File: src/rtl/fft_pkg.sv
// Shared types and helpers for the ping-pong FFT engine and its frame sequencer.
package fft_pkg;

    localparam int DEFAULT_DATA_WIDTH = 16;
    localparam int MAX_LOG2N          = 16;

    typedef struct packed {
        logic signed [DEFAULT_DATA_WIDTH-1:0] re;
        logic signed [DEFAULT_DATA_WIDTH-1:0] im;
    } complex_t;

    typedef struct packed {
        logic [4:0]  stage;
        logic [15:0] half_span;
        logic [15:0] twiddle_step;
    } stage_info_t;

    // Reverses the low 'width' bits of value; bits above width come back zero.
    function automatic logic [MAX_LOG2N-1:0] bitrev(input logic [MAX_LOG2N-1:0] value,
                                                     input int width);
        logic [MAX_LOG2N-1:0] r;
        r = '0;
        for (int i = 0; i < MAX_LOG2N; i++) begin
            if (i < width) r[4'(i)] = value[4'(width - 1 - i)];
        end
        return r;
    endfunction

    // Each radix-2 stage swaps banks, so the result lands in bank (LOG2N % 2).
    function automatic logic result_bank(input int log2n);
        return log2n[0];
    endfunction

endpackage

File: src/rtl/fft_out_skid.sv
// Two-entry valid/ready output buffer with fall-through when empty, so read data
// reaches the output in the same cycle it returns from the bank RAM.
module fft_out_skid #(
    parameter int WIDTH = 8
) (
    input  logic             clk,
    input  logic             rst_n,
    input  logic             in_valid,
    input  logic [WIDTH-1:0] in_data,
    output logic             out_valid,
    input  logic             out_ready,
    output logic [WIDTH-1:0] out_data,
    output logic [1:0]       count
);

    logic [WIDTH-1:0] entry [2];
    logic             wr_ptr;
    logic             rd_ptr;
    logic             empty;
    logic             bypass;
    logic             push;
    logic             pop;

    assign empty     = (count == 2'd0);
    assign bypass    = in_valid && empty && out_ready;
    assign push      = in_valid && !bypass;
    assign pop       = out_ready && !empty;
    assign out_valid = !empty || in_valid;
    assign out_data  = empty ? in_data : entry[rd_ptr];

    // NOTE: sequential state uses non-blocking assignments so every flop samples pre-edge values.
    always_ff @(posedge clk) begin
        if (!rst_n) begin
            wr_ptr <= 1'b0;
            rd_ptr <= 1'b0;
            count  <= 2'd0;
        end else begin
            if (push) wr_ptr <= ~wr_ptr;
            if (pop)  rd_ptr <= ~rd_ptr;
            count <= count + 2'(push) - 2'(pop);
        end
    end

    // NOTE: payload storage is deliberately not reset; count alone decides what is valid.
    always_ff @(posedge clk) begin
        if (push) entry[wr_ptr] <= in_data;
    end

endmodule

File: src/rtl/fft_frame_sequencer.sv
// Frame controller: loads a frame bit-reversed into bank 0, kicks the FFT engine,
// then streams the result bank out in natural order, with a run watchdog.
module fft_frame_sequencer
    import fft_pkg::*;
#(
    parameter int N          = 8,
    parameter int DATA_WIDTH = 16,
    parameter int TIMEOUT    = 4 * N * $clog2(N)
) (
    input  logic                      clk,
    input  logic                      rst_n,
    input  logic                      in_valid,
    output logic                      in_ready,
    input  logic [2*DATA_WIDTH-1:0]   in_data,
    output logic                      out_valid,
    input  logic                      out_ready,
    output logic [2*DATA_WIDTH-1:0]   out_data,
    output logic                      out_last,
    output logic [$clog2(N)-1:0]      out_index,
    output logic                      fft_start,
    input  logic                      fft_finish,
    output logic                      mem_own,
    output logic                      mem_bank,
    output logic [$clog2(N)-1:0]      mem_addr,
    output logic                      mem_we,
    output logic [2*DATA_WIDTH-1:0]   mem_wdata,
    input  logic [2*DATA_WIDTH-1:0]   mem_rdata,
    output logic                      busy,
    output logic                      frame_done,
    output logic                      error
);

    localparam int   LOG2N       = $clog2(N);
    localparam int   SW          = 2 * DATA_WIDTH;
    localparam int   WD_W        = $clog2(TIMEOUT + 1);
    localparam int   SKID_W      = SW + LOG2N + 1;
    localparam logic RESULT_BANK = result_bank(LOG2N);

    localparam logic [1:0] S_LOAD  = 2'd0;
    localparam logic [1:0] S_START = 2'd1;
    localparam logic [1:0] S_RUN   = 2'd2;
    localparam logic [1:0] S_DRAIN = 2'd3;

    logic [1:0]       state;
    logic             live;
    logic [LOG2N-1:0] load_cnt;
    logic [LOG2N:0]   rd_cnt;
    logic [WD_W-1:0]  wd_cnt;
    logic             rd_pend;
    logic [LOG2N-1:0] rd_pend_idx;
    logic             rd_issue;
    logic             in_fire;
    logic             out_fire;
    logic [1:0]       skid_count;
    logic [SKID_W-1:0] skid_in;
    logic [SKID_W-1:0] skid_out;

    // 'live' keeps in_ready and the port mux quiet for the whole reset cycle.
    assign in_ready   = live && (state == S_LOAD);
    assign in_fire    = in_ready && in_valid;
    assign out_fire   = out_valid && out_ready;
    assign fft_start  = (state == S_START);
    assign busy       = (state == S_START) || (state == S_RUN);
    assign frame_done = out_fire && out_last;

    // Skid occupancy plus the read returning this cycle never exceeds two entries.
    assign rd_issue = (state == S_DRAIN) && !rd_cnt[LOG2N]
                      && ((skid_count + {1'b0, rd_pend}) < 2'd2);

    always_ff @(posedge clk) begin
        if (!rst_n) begin
            state       <= S_LOAD;
            live        <= 1'b0;
            load_cnt    <= '0;
            rd_cnt      <= '0;
            wd_cnt      <= '0;
            rd_pend     <= 1'b0;
            rd_pend_idx <= '0;
            error       <= 1'b0;
        end else begin
            live    <= 1'b1;
            rd_pend <= rd_issue;
            if (rd_issue) begin
                rd_pend_idx <= rd_cnt[LOG2N-1:0];
                rd_cnt      <= rd_cnt + 1'b1;
            end
            case (state)
                S_LOAD: begin
                    if (in_fire) begin
                        load_cnt <= load_cnt + 1'b1;
                        if (load_cnt == LOG2N'(N - 1)) state <= S_START;
                    end
                end
                S_START: begin
                    wd_cnt <= '0;
                    state  <= S_RUN;
                end
                S_RUN: begin
                    if (fft_finish) begin
                        wd_cnt <= '0;
                        rd_cnt <= '0;
                        state  <= S_DRAIN;
                    end else if (wd_cnt == WD_W'(TIMEOUT - 1)) begin
                        error    <= 1'b1;
                        wd_cnt   <= '0;
                        load_cnt <= '0;
                        rd_cnt   <= '0;
                        state    <= S_LOAD;
                    end else begin
                        wd_cnt <= wd_cnt + 1'b1;
                    end
                end
                S_DRAIN: begin
                    if (frame_done) begin
                        load_cnt <= '0;
                        rd_cnt   <= '0;
                        state    <= S_LOAD;
                    end
                end
                default: state <= S_LOAD;
            endcase
        end
    end

    // NOTE: every output of this always_comb gets a default first so no latch is inferred.
    always_comb begin
        mem_own   = 1'b0;
        mem_bank  = 1'b0;
        mem_addr  = '0;
        mem_we    = 1'b0;
        mem_wdata = '0;
        case (state)
            S_LOAD: begin
                if (live) begin
                    mem_own   = 1'b1;
                    mem_addr  = LOG2N'(bitrev(MAX_LOG2N'(load_cnt), LOG2N));
                    mem_we    = in_valid;
                    mem_wdata = in_data;
                end
            end
            S_DRAIN: begin
                mem_own  = 1'b1;
                mem_bank = RESULT_BANK;
                mem_addr = rd_cnt[LOG2N-1:0];
            end
            default: ;
        endcase
    end

    assign skid_in = rd_pend ? {(rd_pend_idx == LOG2N'(N - 1)), rd_pend_idx, mem_rdata}
                             : '0;

    fft_out_skid #(
        .WIDTH(SKID_W)
    ) u_skid (
        .clk       (clk),
        .rst_n     (rst_n),
        .in_valid  (rd_pend),
        .in_data   (skid_in),
        .out_valid (out_valid),
        .out_ready (out_ready),
        .out_data  (skid_out),
        .count     (skid_count)
    );

    assign {out_last, out_index, out_data} = skid_out;

endmodule

File: config.mk
export PLATFORM = ihp-sg13g2
export DESIGN_NAME = fft_frame_sequencer
export DESIGN_NICKNAME = d
export VERILOG_FILES = /design/src/rtl/fft_pkg.sv /design/src/rtl/fft_out_skid.sv /design/src/rtl/fft_frame_sequencer.sv
export SDC_FILE = /design/constraint.sdc
export NUM_CORES = 1
export LEC_CHECK = 0
export ABC_AREA = 1
export BUFFER_PORTS_ARGS = -buffer_cell sg13g2_buf_2
export CAP_MARGIN = 20
export CORE_UTILIZATION = 54
export DETAILED_ROUTE_END_ITERATION = 8
export PLACE_DENSITY = 0.82
export SLEW_MARGIN = 20
export SYNTH_ARGS = -nofsm -noshare
export SYNTH_HDL_FRONTEND = slang
export SYNTH_SLANG_ARGS = --single-unit
File: constraint.sdc
create_clock -name clk -period 1.1 [get_ports clk]
set_input_delay 0.22 -clock clk [delete_from_list [all_inputs] [get_ports clk]]
set_output_delay 0.22 -clock clk [all_outputs]
set_load 0.01 [all_outputs]
==> impl_results.md, run 1 <==
- Area occupied by multi-input gates: 3983 sq um
- Clock Latency Late Sink: 0.34 ns
- Number of synthesized register bits: 99
- Die span in x: 168.8 um
- Number of top-level pins: 149
- Drt pass-1 iters: 4
- Initial antenna violation count: 0
- DRT Wirelength: 22610 um
- Startpoint types: register
- Achievable frequency: 0.7098 GHz
- Register area share after synthesis: 50.19%
- Tapcells: 0
- CTS tree: built
- Setup Viol. Count Final: 87
- Placed instance area: 11840 sq um
- Static leakage: 0.3778 uW
- Drt first-iter violations: 329
- Final setup margin: -0.3089 ns
- Number of diodes: 0
- Core area: 17650 sq um
- Power Dens Cells: 556.9 nW/um^2
- Worst-margin pin slew: 0.2024 ns
- Area growth from synthesis to layout: 41.38%
- Placer Congestion: 0.6546
- DP Wirelength: 15920 um
- Fin Hold WS: 0.09831 ns
- Relative slew slack: 91.93%
- Final Hold Violating Endpoints: 0
- Worst Path Required: 0.88 ns
- Worst r2r path cells: 12
- GR Util Metal2: 25.86%
- Failing checks: fanout limit, setup timing
- Max Slew Vio Count: 0
- Setup TNS: -19.35 ns
- Die area: 28490 sq um
- Root Buffer: buf_4
- Vias: 5377
- Worst-case clock buffer depth: 2
- Hold Crit Class: in -> reg
- Number of library cell types mapped by synthesis: 28
- Max-Cap Viols: 0
- Mapped Cells: 639
- Mean Syn Cell Area: 15.12 sq um
- Post-Layout Cell Count: 989
- Worst r2r src: u_skid.count[1]$_SDFF_PN0_
- RSZ-0062 raised after global routing: true
- Reg2Reg Setup Slack: -0.15 ns
- Minimum clock period: 1.409 ns
- Routed Antenna Nets: 0
- Port-buffer cells: 148
- Synth warn: 1
- Core Rows: 35
- Final Cell Area: 13660 sq um
- Worst-path clk slew: 0.04 ns
- Peak VDD IR: 12.74 mV
- Layout Nets: 1047
- First-pass GRT wire length: 33950 um
- Metal3 Usage GRT: 16.23%
- Largest net degree at the start of global routing: 17
- RR Endpoint: rd_cnt[1]$_SDFF_PN0_
- GRT Metal4 Usage: 0.3685%
- Endpoint, Worst Hold: u_skid.entry[0][10]$_DFFE_PP_
- Share of layout cells above drive strength 1: 30.13%
- Fill cells: 681
- Number of global-route vias before repair: 5354
- Tot GR Track Use: 10.34%
- Period Utilization, post-route: 128.1%
- GRT Max-Usage Layer: Metal2
- Status: complete, but fails checks
- Vias per inst: 5.437
- Clk_skew: 0.004843 ns
- Crit end category: output port
- Setup CP Type: reg -> out
- Gr ovfl total: 0
- Synthesized area: 9663 sq um
- Dpl cells: 921
- Hold Path Stages: 3
- Initial Util: 54.74%
- TritonCTS buffer count: 17
- TritonCTS Sinks: 99
- Pre-CTS setup slack: -0.1213 ns
- Hold wc startpoint: mem_rdata[10]
- Routed WL per cell: 22.86 um
- FF/Latch Area: 4861 sq um
- Vert. Die Dim: 168.8 um
- Remaining DRCs: 0
- Max-fanout violation count: 1
- H-tree depth: 4
- Critical path arrival: 1.19 ns
- Max FO, Critical Path: 5
-- kinds of logic after synthesis --
group,Yosys count,synth area share (%)
flops,99,50.19
other cells,1,0.07510
buf+inv,99,9.632
simple gates,298,26.47
xor+xnor,3,0.4506
compound gates,139,13.18
-- how the worst max path moves through the flow --
| stage | startpoint | endpoint |
|---|---|---|
| 6_report | u_skid.count[1]$_SDFF_PN0_ | out_data[19] |
| 5_1_grt | register | out_data[19] |
| 4_1_cts | state[1]$_SDFFE_PN0P_ | mem_wdata[20] |
| 3_5_place_dp | u_skid.count[0]$_SDFF_PN0_ | u_skid.entry[0][9]$_DFFE_PP_ |
| 3_3_place_gp | out_ready | u_skid.entry[0][18]$_DFFE_PP_ |
| 2_1_floorplan | u_skid.count[0]$_SDFF_PN0_ | out_data[0] |
-- per-layer routing --
layer / up-vias / wire (um)
Metal1: 2725 / -
Metal2: 2466 / 11860
Metal3: 186 / 9634
Metal4: 0 / 1121
Metal5: - / 0
-- cells in the mapped netlist --
cell type | number | share of area, %
inv_4 | 6 | 0.68
o21ai_1 | 119 | 11
inv_2 | 4 | 0.30
buf_1 | 17 | 1.3
nor2_2 | 6 | 0.68
nand3_1 | 40 | 3.8
buf_16 | 1 | 0.47
nor3_2 | 3 | 0.51
nor2b_2 | 1 | 0.13
a21oi_1 | 17 | 1.6
nand4_1 | 2 | 0.23
xnor2_1 | 3 | 0.45
nor2b_1 | 36 | 3.4
nand2_1 | 97 | 7.3
tiehi | 1 | 0.075
dfrbpq_1 | 99 | 50
nand2b_2 | 1 | 0.15
a22oi_1 | 1 | 0.11
nand2b_1 | 72 | 6.8
buf_8 | 14 | 3.4
a21oi_2 | 1 | 0.15
and2_1 | 2 | 0.19
a221oi_1 | 1 | 0.15
buf_4 | 3 | 0.45
inv_1 | 54 | 3.0
nor2_1 | 18 | 1.4
nor3_1 | 10 | 0.94
nand2_2 | 10 | 1.1
-- final cells by class --
cell class                 count  area share, %
inverter                      64          2.948
tie                           99          5.259
clock buffer                  17          2.869
sequential                    99          35.58
clock inverter                13         0.5179
timing repair buffer         257          23.68
multi-input combinational    440          29.15
-- report_power, final --
group / internal [uW] / switching, uW
registers: 4990 / 54.3
clock network: 1130 / 917
logic: 263 / 251
-- worst max-delay path: stages, from the launching register on --
cell and delay [ns]:
dfrbpq_2 0.19, nor2_2 0.05, buf_2 0.09, inv_4 0.06
buf_16 0.09, nand3_1 0.10, o21ai_1 0.12, buf_2 0.15
-- cell usage in the layout (no fill, tap or decap), drive strengths merged --
cell,n
and2,2
nor2b,37
tiehi,99
a21oi,18
nand2,107
a22oi,1
nor3,13
nand2b,73
buf,273
xnor2,3
o21ai,119
a221oi,1
inv,77
dfrbpq,99
nand4,2
nor2,24
nand3,40
dlygate4sd3,1
-- sequential cells by signal, summed over array words and instances (netlist names), named ones only --
signal,flops
rd_pend,1
wd_cnt,7
u_skid.wr_ptr,1
u_skid.rd_ptr,1
load_cnt,3
u_skid.entry,72
live,1
rd_cnt,4
state,2
rd_pend_idx,3
u_skid.count,2
error,1
-- stage by stage --
stage                     power (uW)  utilization [%]
after floorplan                 5324                -
after global placement          5510            67.03
after detailed placement        5531            67.07
after CTS                       7598            75.41
after global routing            7837            77.39
final                           7609            77.39
-- what timing repair did --
action	4_1_cts	5_1_grt
pin swaps	43	14
setup endpoints to repair	117	167
hold endpoints to repair	1	0
gates resized for setup	104	47
setup buffers	34	14
hold buffers	1	0
Power figures use the tool's default switching activity.
==> run 2, diff against run 1 <==
SETUP_SLACK_MARGIN = 0.15   (was unset)
==> impl_results.md, run 2 (same netlist as run 1, synthesis figures left out) <==
- Status: complete, but fails checks
- Failing checks: fanout limit, setup timing
- Pre-CTS setup slack: -0.03462 ns
- Worst-case clock buffer depth: 2
- Setup crit start: u_skid.count[1]$_SDFF_PN0_
- Worst r2r src: u_skid.count[1]$_SDFF_PN0_
- Core area: 17650 sq um
- Largest net degree at the start of global routing: 17
- Critical path arrival: 1.69 ns
- Number of global-route vias before repair: 5294
- Routed WL per cell: 23.28 um
- Area growth from synthesis to layout: 45.68%
- Power Dens Cells: 545.1 nW/um^2
- Crit end category: register
- Reg with most FFs: u_skid.entry
- CP delay by family, top: simple AND/OR/NAND/NOR gates
- Largest register FFs: 72
- Number of diodes: 0
- First-pass GRT wire length: 34480 um
- Crit-path cells: nor2_2, buf_2, buf_8, nand2_2, nand2_2, nand2_2, buf_2, buf_1, buf_1, buf_2, nand2_2, nand3_1, nand2_2, nor2_2
- RSZ-0062 raised after global routing: true
- Final Core Density: 79.74%
- Initial antenna violation count: 0
- CP bufs+invs: 6
- Max Slew Vio Count: 0
- Final setup margin: -0.3638 ns
- Worst-path clk slew: 0.04 ns
- Die span in x: 168.8 um
- Peak VDD IR: 15.90 mV
- Vias per inst: 5.442
- Drt pass-1 iters: 4
- Regs by FF count: u_skid.entry x72, wd_cnt x7, rd_cnt x4
- Tapcells: 0
- DRT Wirelength: 23630 um
- Hold wc startpoint: rst_n
- Wl on Metal2: 13000 um
- Hold Crit Class: in -> reg
- Core Rows: 35
- Initial Util: 54.74%
- Tot Pwr: 7674 uW
- CTS tree: built
- Dpl cells: 918
- Period Utilization, post-route: 133.1%
- Vias: 5524
- H-tree depth: 4
- Routed length on Metal3: 9382 um
- Vert. Die Dim: 168.8 um
- Post-Layout Cell Count: 1015
- Minimum clock period: 1.464 ns
- Remaining DRCs: 0
- Static leakage: 0.3565 uW
- Final Hold Violating Endpoints: 0
- Max stage delay on crit path: 0.20 ns
- Number of top-level pins: 149
- Max-Cap Viols: 0
- DP Wirelength: 16180 um
- Most frequent cells in the layout: buf_2 (171), o21ai_1 (119), tiehi (99)
- Crit-path slowest cell: dfrbpq_2
- Routed Antenna Nets: 0
- Worst-margin pin slew: 0.1989 ns
- TritonCTS Sinks: 99
- Port-buffer cells: 148
- Setup Viol. Count Final: 128
- Placer Congestion: 0.6459
- TritonCTS buffer count: 17
- Most common cell after layout, fill and taps aside: buf_2
- Layout Nets: 1073
- Achievable frequency: 0.6832 GHz
- Drt first-iter violations: 282
- Max FO, Critical Path: 5
- Clock Latency Late Sink: 0.34 ns
- Max-fanout violation count: 1
- Tot GR Track Use: 10.43%
- Quantity of hold-fixing buffers added after cts: 0
- Metal4 WL: 1253 um
- Most used cell, CP: nand2_2
- Startpoint types: register
- Setup CP Type: reg -> reg
- Die area: 28490 sq um
- Root Buffer: buf_4
- Relative slew slack: 92.07%
- Clk_skew: 0.005764 ns
- Worst Path Required: 1.33 ns
- Gr ovfl total: 0
- Share of layout cells above drive strength 1: 34.38%
==> run 2: cell count changes in the layout (fill, tap and decap cells not counted), sizes merged <==
cell	previous run	this run
dlygate4sd3	1	0
buf	273	300
==> run 2: metal layers <==
layer,track usage [%],up-vias,share of wire (%)
Metal1,-,2778,-
Metal2,27.69,2515,55
Metal3,15.15,231,40
Metal4,0.3685,0,5.3
Metal5,0,-,0
==> run 2: worst paths after layout <==
path / endpoint / slack (ns) / cells past startpoint
worst max-delay path: rd_cnt[0]$_SDFF_PN0_ / -0.36 / 14
worst min-delay path: live$_DFF_P_ / 0.03 / 1
worst max register to register: rd_cnt[0]$_SDFF_PN0_ / -0.36 / 14
worst min register to register: u_skid.entry[1][26]$_DFFE_PP_ / 0.29 / 2
==> run 2: repair_timing <==
item | CTS | global route
endpoints found under the setup margin | 161 | 177
pin swaps | 19 | 23
setup buffers | 35 | 32
resized for setup | 92 | 115
==> run 2: stage by stage <==
step / hold WS (ns) / cell area (sq um) / setup TNS [ns]
2_1_floorplan: 0.2522 / 10400 / 0
3_3_place_gp: 0.2747 / 11820 / 0
3_5_place_dp: 0.2786 / 11820 / -0.2994
4_1_cts: 0.02451 / 13060 / -19.43
5_1_grt: 0.008779 / 14080 / -36.61
6_report: 0.03381 / 14080 / -23.64
==> run 2: power by group <==
part,total [uW],internal (uW),switching [uW]
registers,5040,4990,49.9
clock network,2090,1140,957
logic,543,286,257
==> run 2: layout make-up <==
| type | instances | area (sq um) |
|---|---|---|
| Clock buffer | 17 | 391.9 |
| Tie cell | 99 | 718.5 |
| Timing Repair Buffer | 283 | 3514 |
| Sequential cell | 99 | 4859 |
| Clock inverter | 13 | 70.76 |
| Fill cell | 680 | 3576 |
| Inverter | 64 | 404.6 |
| Multi-Input combinational cell | 440 | 4119 |
==> run 3, diff against run 2 <==
ABC_AREA = unset   (was 1)
CORE_UTILIZATION = 55   (was 54)
PLACE_DENSITY = 0.83   (was 0.82)
==> impl_results.md, run 3 <==
- Routed length on Metal3: 8378 um
- Area leader, netlist: dfrbpq_1
- Worst Path Required: 0.88 ns
- TritonCTS Sinks: 99
- Number of diodes: 0
- Most used cell, CP: buf_8
- Clock Latency Late Sink: 0.34 ns
- Commonest cells in the netlist: dfrbpq_1 (99), o21ai_1 (52), a21oi_1 (48), nand3_1 (44), nor2b_1 (43)
- Achievable frequency: 0.6995 GHz
- DP Wirelength: 15800 um
- Period Utilization, post-route: 130.0%
- Crit path depth: 6
- Largest register FFs: 72
- Vert. Die Dim: 169.1 um
- Setup crit start: u_skid.count[0]$_SDFF_PN0_
- Root Buffer: buf_4
- Port-buffer cells: 148
- TritonCTS buffer count: 17
- Initial Util: 56.04%
- Die area: 28600 sq um
- Area growth from synthesis to layout: 40.78%
- Status: complete, but fails checks
- Max FO, Critical Path: 5
- Wl on Metal2: 12970 um
- Placer Congestion: 0.6175
- H-tree depth: 4
- Quantity of hold-fixing buffers added after cts: 0
- Synthesized area: 9894 sq um
- Power Dens Cells: 545.0 nW/um^2
- Worst-margin pin slew: 0.2811 ns
- Routed Antenna Nets: 0
- Number of synthesized register bits: 99
- Metal4 WL: 1007 um
- Max-Cap Viols: 0
- Static leakage: 0.3696 uW
- RSZ-0062 raised after global routing: true
- Register area share after synthesis: 49.02%
- Drt first-iter violations: 351
- Regs by FF count: u_skid.entry x72, wd_cnt x7, rd_cnt x4
- Core area: 17650 sq um
- Area fraction of the dominant cell type after synthesis: 49.02%
- CP bufs+invs: 3
- Most frequent cells in the layout: buf_2 (182), tiehi (99), dfrbpq_1 (93)
- Worst-case clock buffer depth: 2
- Placed instance area: 12170 sq um
- Max Slew Vio Count: 0
- DRT Wirelength: 22370 um
- Crit-path slowest cell: dfrbpq_2
- Mapped Cells: 531
- Synth warn: 1
- Fill cells: 649
- Post-synthesis simple-gate area fraction: 16.69%
- Top cells by area, synth: dfrbpq_1 (49%), mux2_2 (7.3%), mux2_1 (7.0%), o21ai_1 (4.8%), a21oi_1 (4.4%)
- Minimum clock period: 1.430 ns
- Layout Nets: 956
- Die span in x: 169.1 um
- Hold Crit Class: in -> reg
- Tot GR Track Use: 9.813%
- Worst r2r src: u_skid.count[0]$_SDFF_PN0_
- CTS tree: built
- Multiplexer area fraction after synthesis: 14.23%
- Tot Pwr: 7591 uW
- Final Hold Violating Endpoints: 0
- Core Rows: 35
- Final Cell Area: 13930 sq um
- First-pass GRT wire length: 32450 um
- Compound-Gate Fraction of Synth Area: 10.87%
- Share of layout cells above drive strength 1: 35.97%
- Hold wc startpoint: rst_n
- Number of top-level pins: 149
- Count leader, synth: dfrbpq_1
- Max-fanout violation count: 1
- Crit-path cells: nor2_2, buf_8, buf_1, mux2_1, and2_2, buf_8
- Largest net degree at the start of global routing: 17
- Remaining DRCs: 0
- Number of library cell types mapped by synthesis: 35
- Vias: 5070
- Initial antenna violation count: 0
- Max stage delay on crit path: 0.19 ns
- Failing checks: fanout limit, setup timing
- Setup TNS: -21.22 ns
- Mean Syn Cell Area: 18.63 sq um
- CP delay by family, top: buffers and inverters
- Reg with most FFs: u_skid.entry
- Hold Path Stages: 1
- Routed WL per cell: 24.91 um
- Main combinational cell family by area after synthesis: simple AND/OR/NAND/NOR gates
- Gr ovfl total: 0
- Final setup margin: -0.3296 ns
- Clk_skew: 0.007309 ns
- Final Core Density: 78.90%
- Drt pass-1 iters: 4
- Startpoint types: register
- Tapcells: 0
- Vias per inst: 5.646
- Setup Viol. Count Final: 145
- Worst r2r path cells: 9
- Crit end category: output port
- Setup CP Type: reg -> out
- Worst-path clk slew: 0.04 ns
- Most common cell after layout, fill and taps aside: buf_2
- Critical path arrival: 1.21 ns
- Synth Flop Type: dfrbpq_1
- Number of global-route vias before repair: 4873
- Xor/xnor share of the synthesized area: 1.174%
- Relative slew slack: 88.79%
- Peak VDD IR: 7.200 mV
-- run 3: cell count changes after synthesis, sizes merged, moves of 6 or more --
cell,change
a21oi,+30
mux2,+74
inv,-51
nand2,-100
and2,+36
xor2,+6
o21ai,-67
buf,+11
nor2,-12
nor2b,+6
nand2b,-69
nor3,-9
-- run 3: cell families after synthesis --
| family | count (synthesis) |
|---|---|
| simple gates | 177 |
| compound gates | 113 |
| flops | 99 |
| mux | 74 |
| buf+inv | 59 |
| xor+xnor | 8 |
| other cells | 1 |
-- run 3: timing repair --
item / in CTS / in global routing
endpoints found under the setup margin: 166 / 173
gates cloned: 0 / 0
resized for setup: 90 / 50
endpoints found under the hold margin: 0 / 0
setup buffers: 29 / 16
pin swaps: 66 / 20
-- run 3: stage by stage --
step                      hold WS (ns)  instances  worst slack (ns)
after global routing          0.008059        898           -0.4177
after CTS                      0.01541        882           -0.2685
after global placement          0.2813        823          -0.04064
after detailed placement        0.3015        823          -0.07363
final                          0.03589        898           -0.3296
after floorplan                 0.2522        629           0.02224
-- run 3: area by class of cell --
class                   count  area (sq um)  share of cell area [%]
repair buffers            285          3458                   24.83
flip-flops and latches     99          4861                   34.90
tie cells                  99         718.5                   5.158
clock buffers              17         391.9                   2.814
clock inverters            13         70.76                  0.5080
inverters                  13         78.02                  0.5601
multi-input cells         372          4351                   31.24
-- run 3: final timing paths --
check | endpoint | slack, ns
setup / recovery | frame_done | -0.33
hold / removal | live$_DFF_P_ | 0.04
setup reg to reg | load_cnt[1]$_SDFFE_PN0P_ | -0.17
hold reg to reg | error$_SDFFE_PN0P_ | 0.31
-- run 3: power breakdown --
group	switching [uW]	total [uW]	internal, uW
registers	43.2	5050	5010
clock network	917	2050	1130
logic	229	489	260
-- run 3: routing by layer --
metal,GRT usage (%),vias up,part of all wire [%]
Metal1,-,2570,-
Metal2,27.00,2311,58
Metal3,13.56,187,37
Metal4,0.3034,2,4.5
Metal5,0,-,0.040
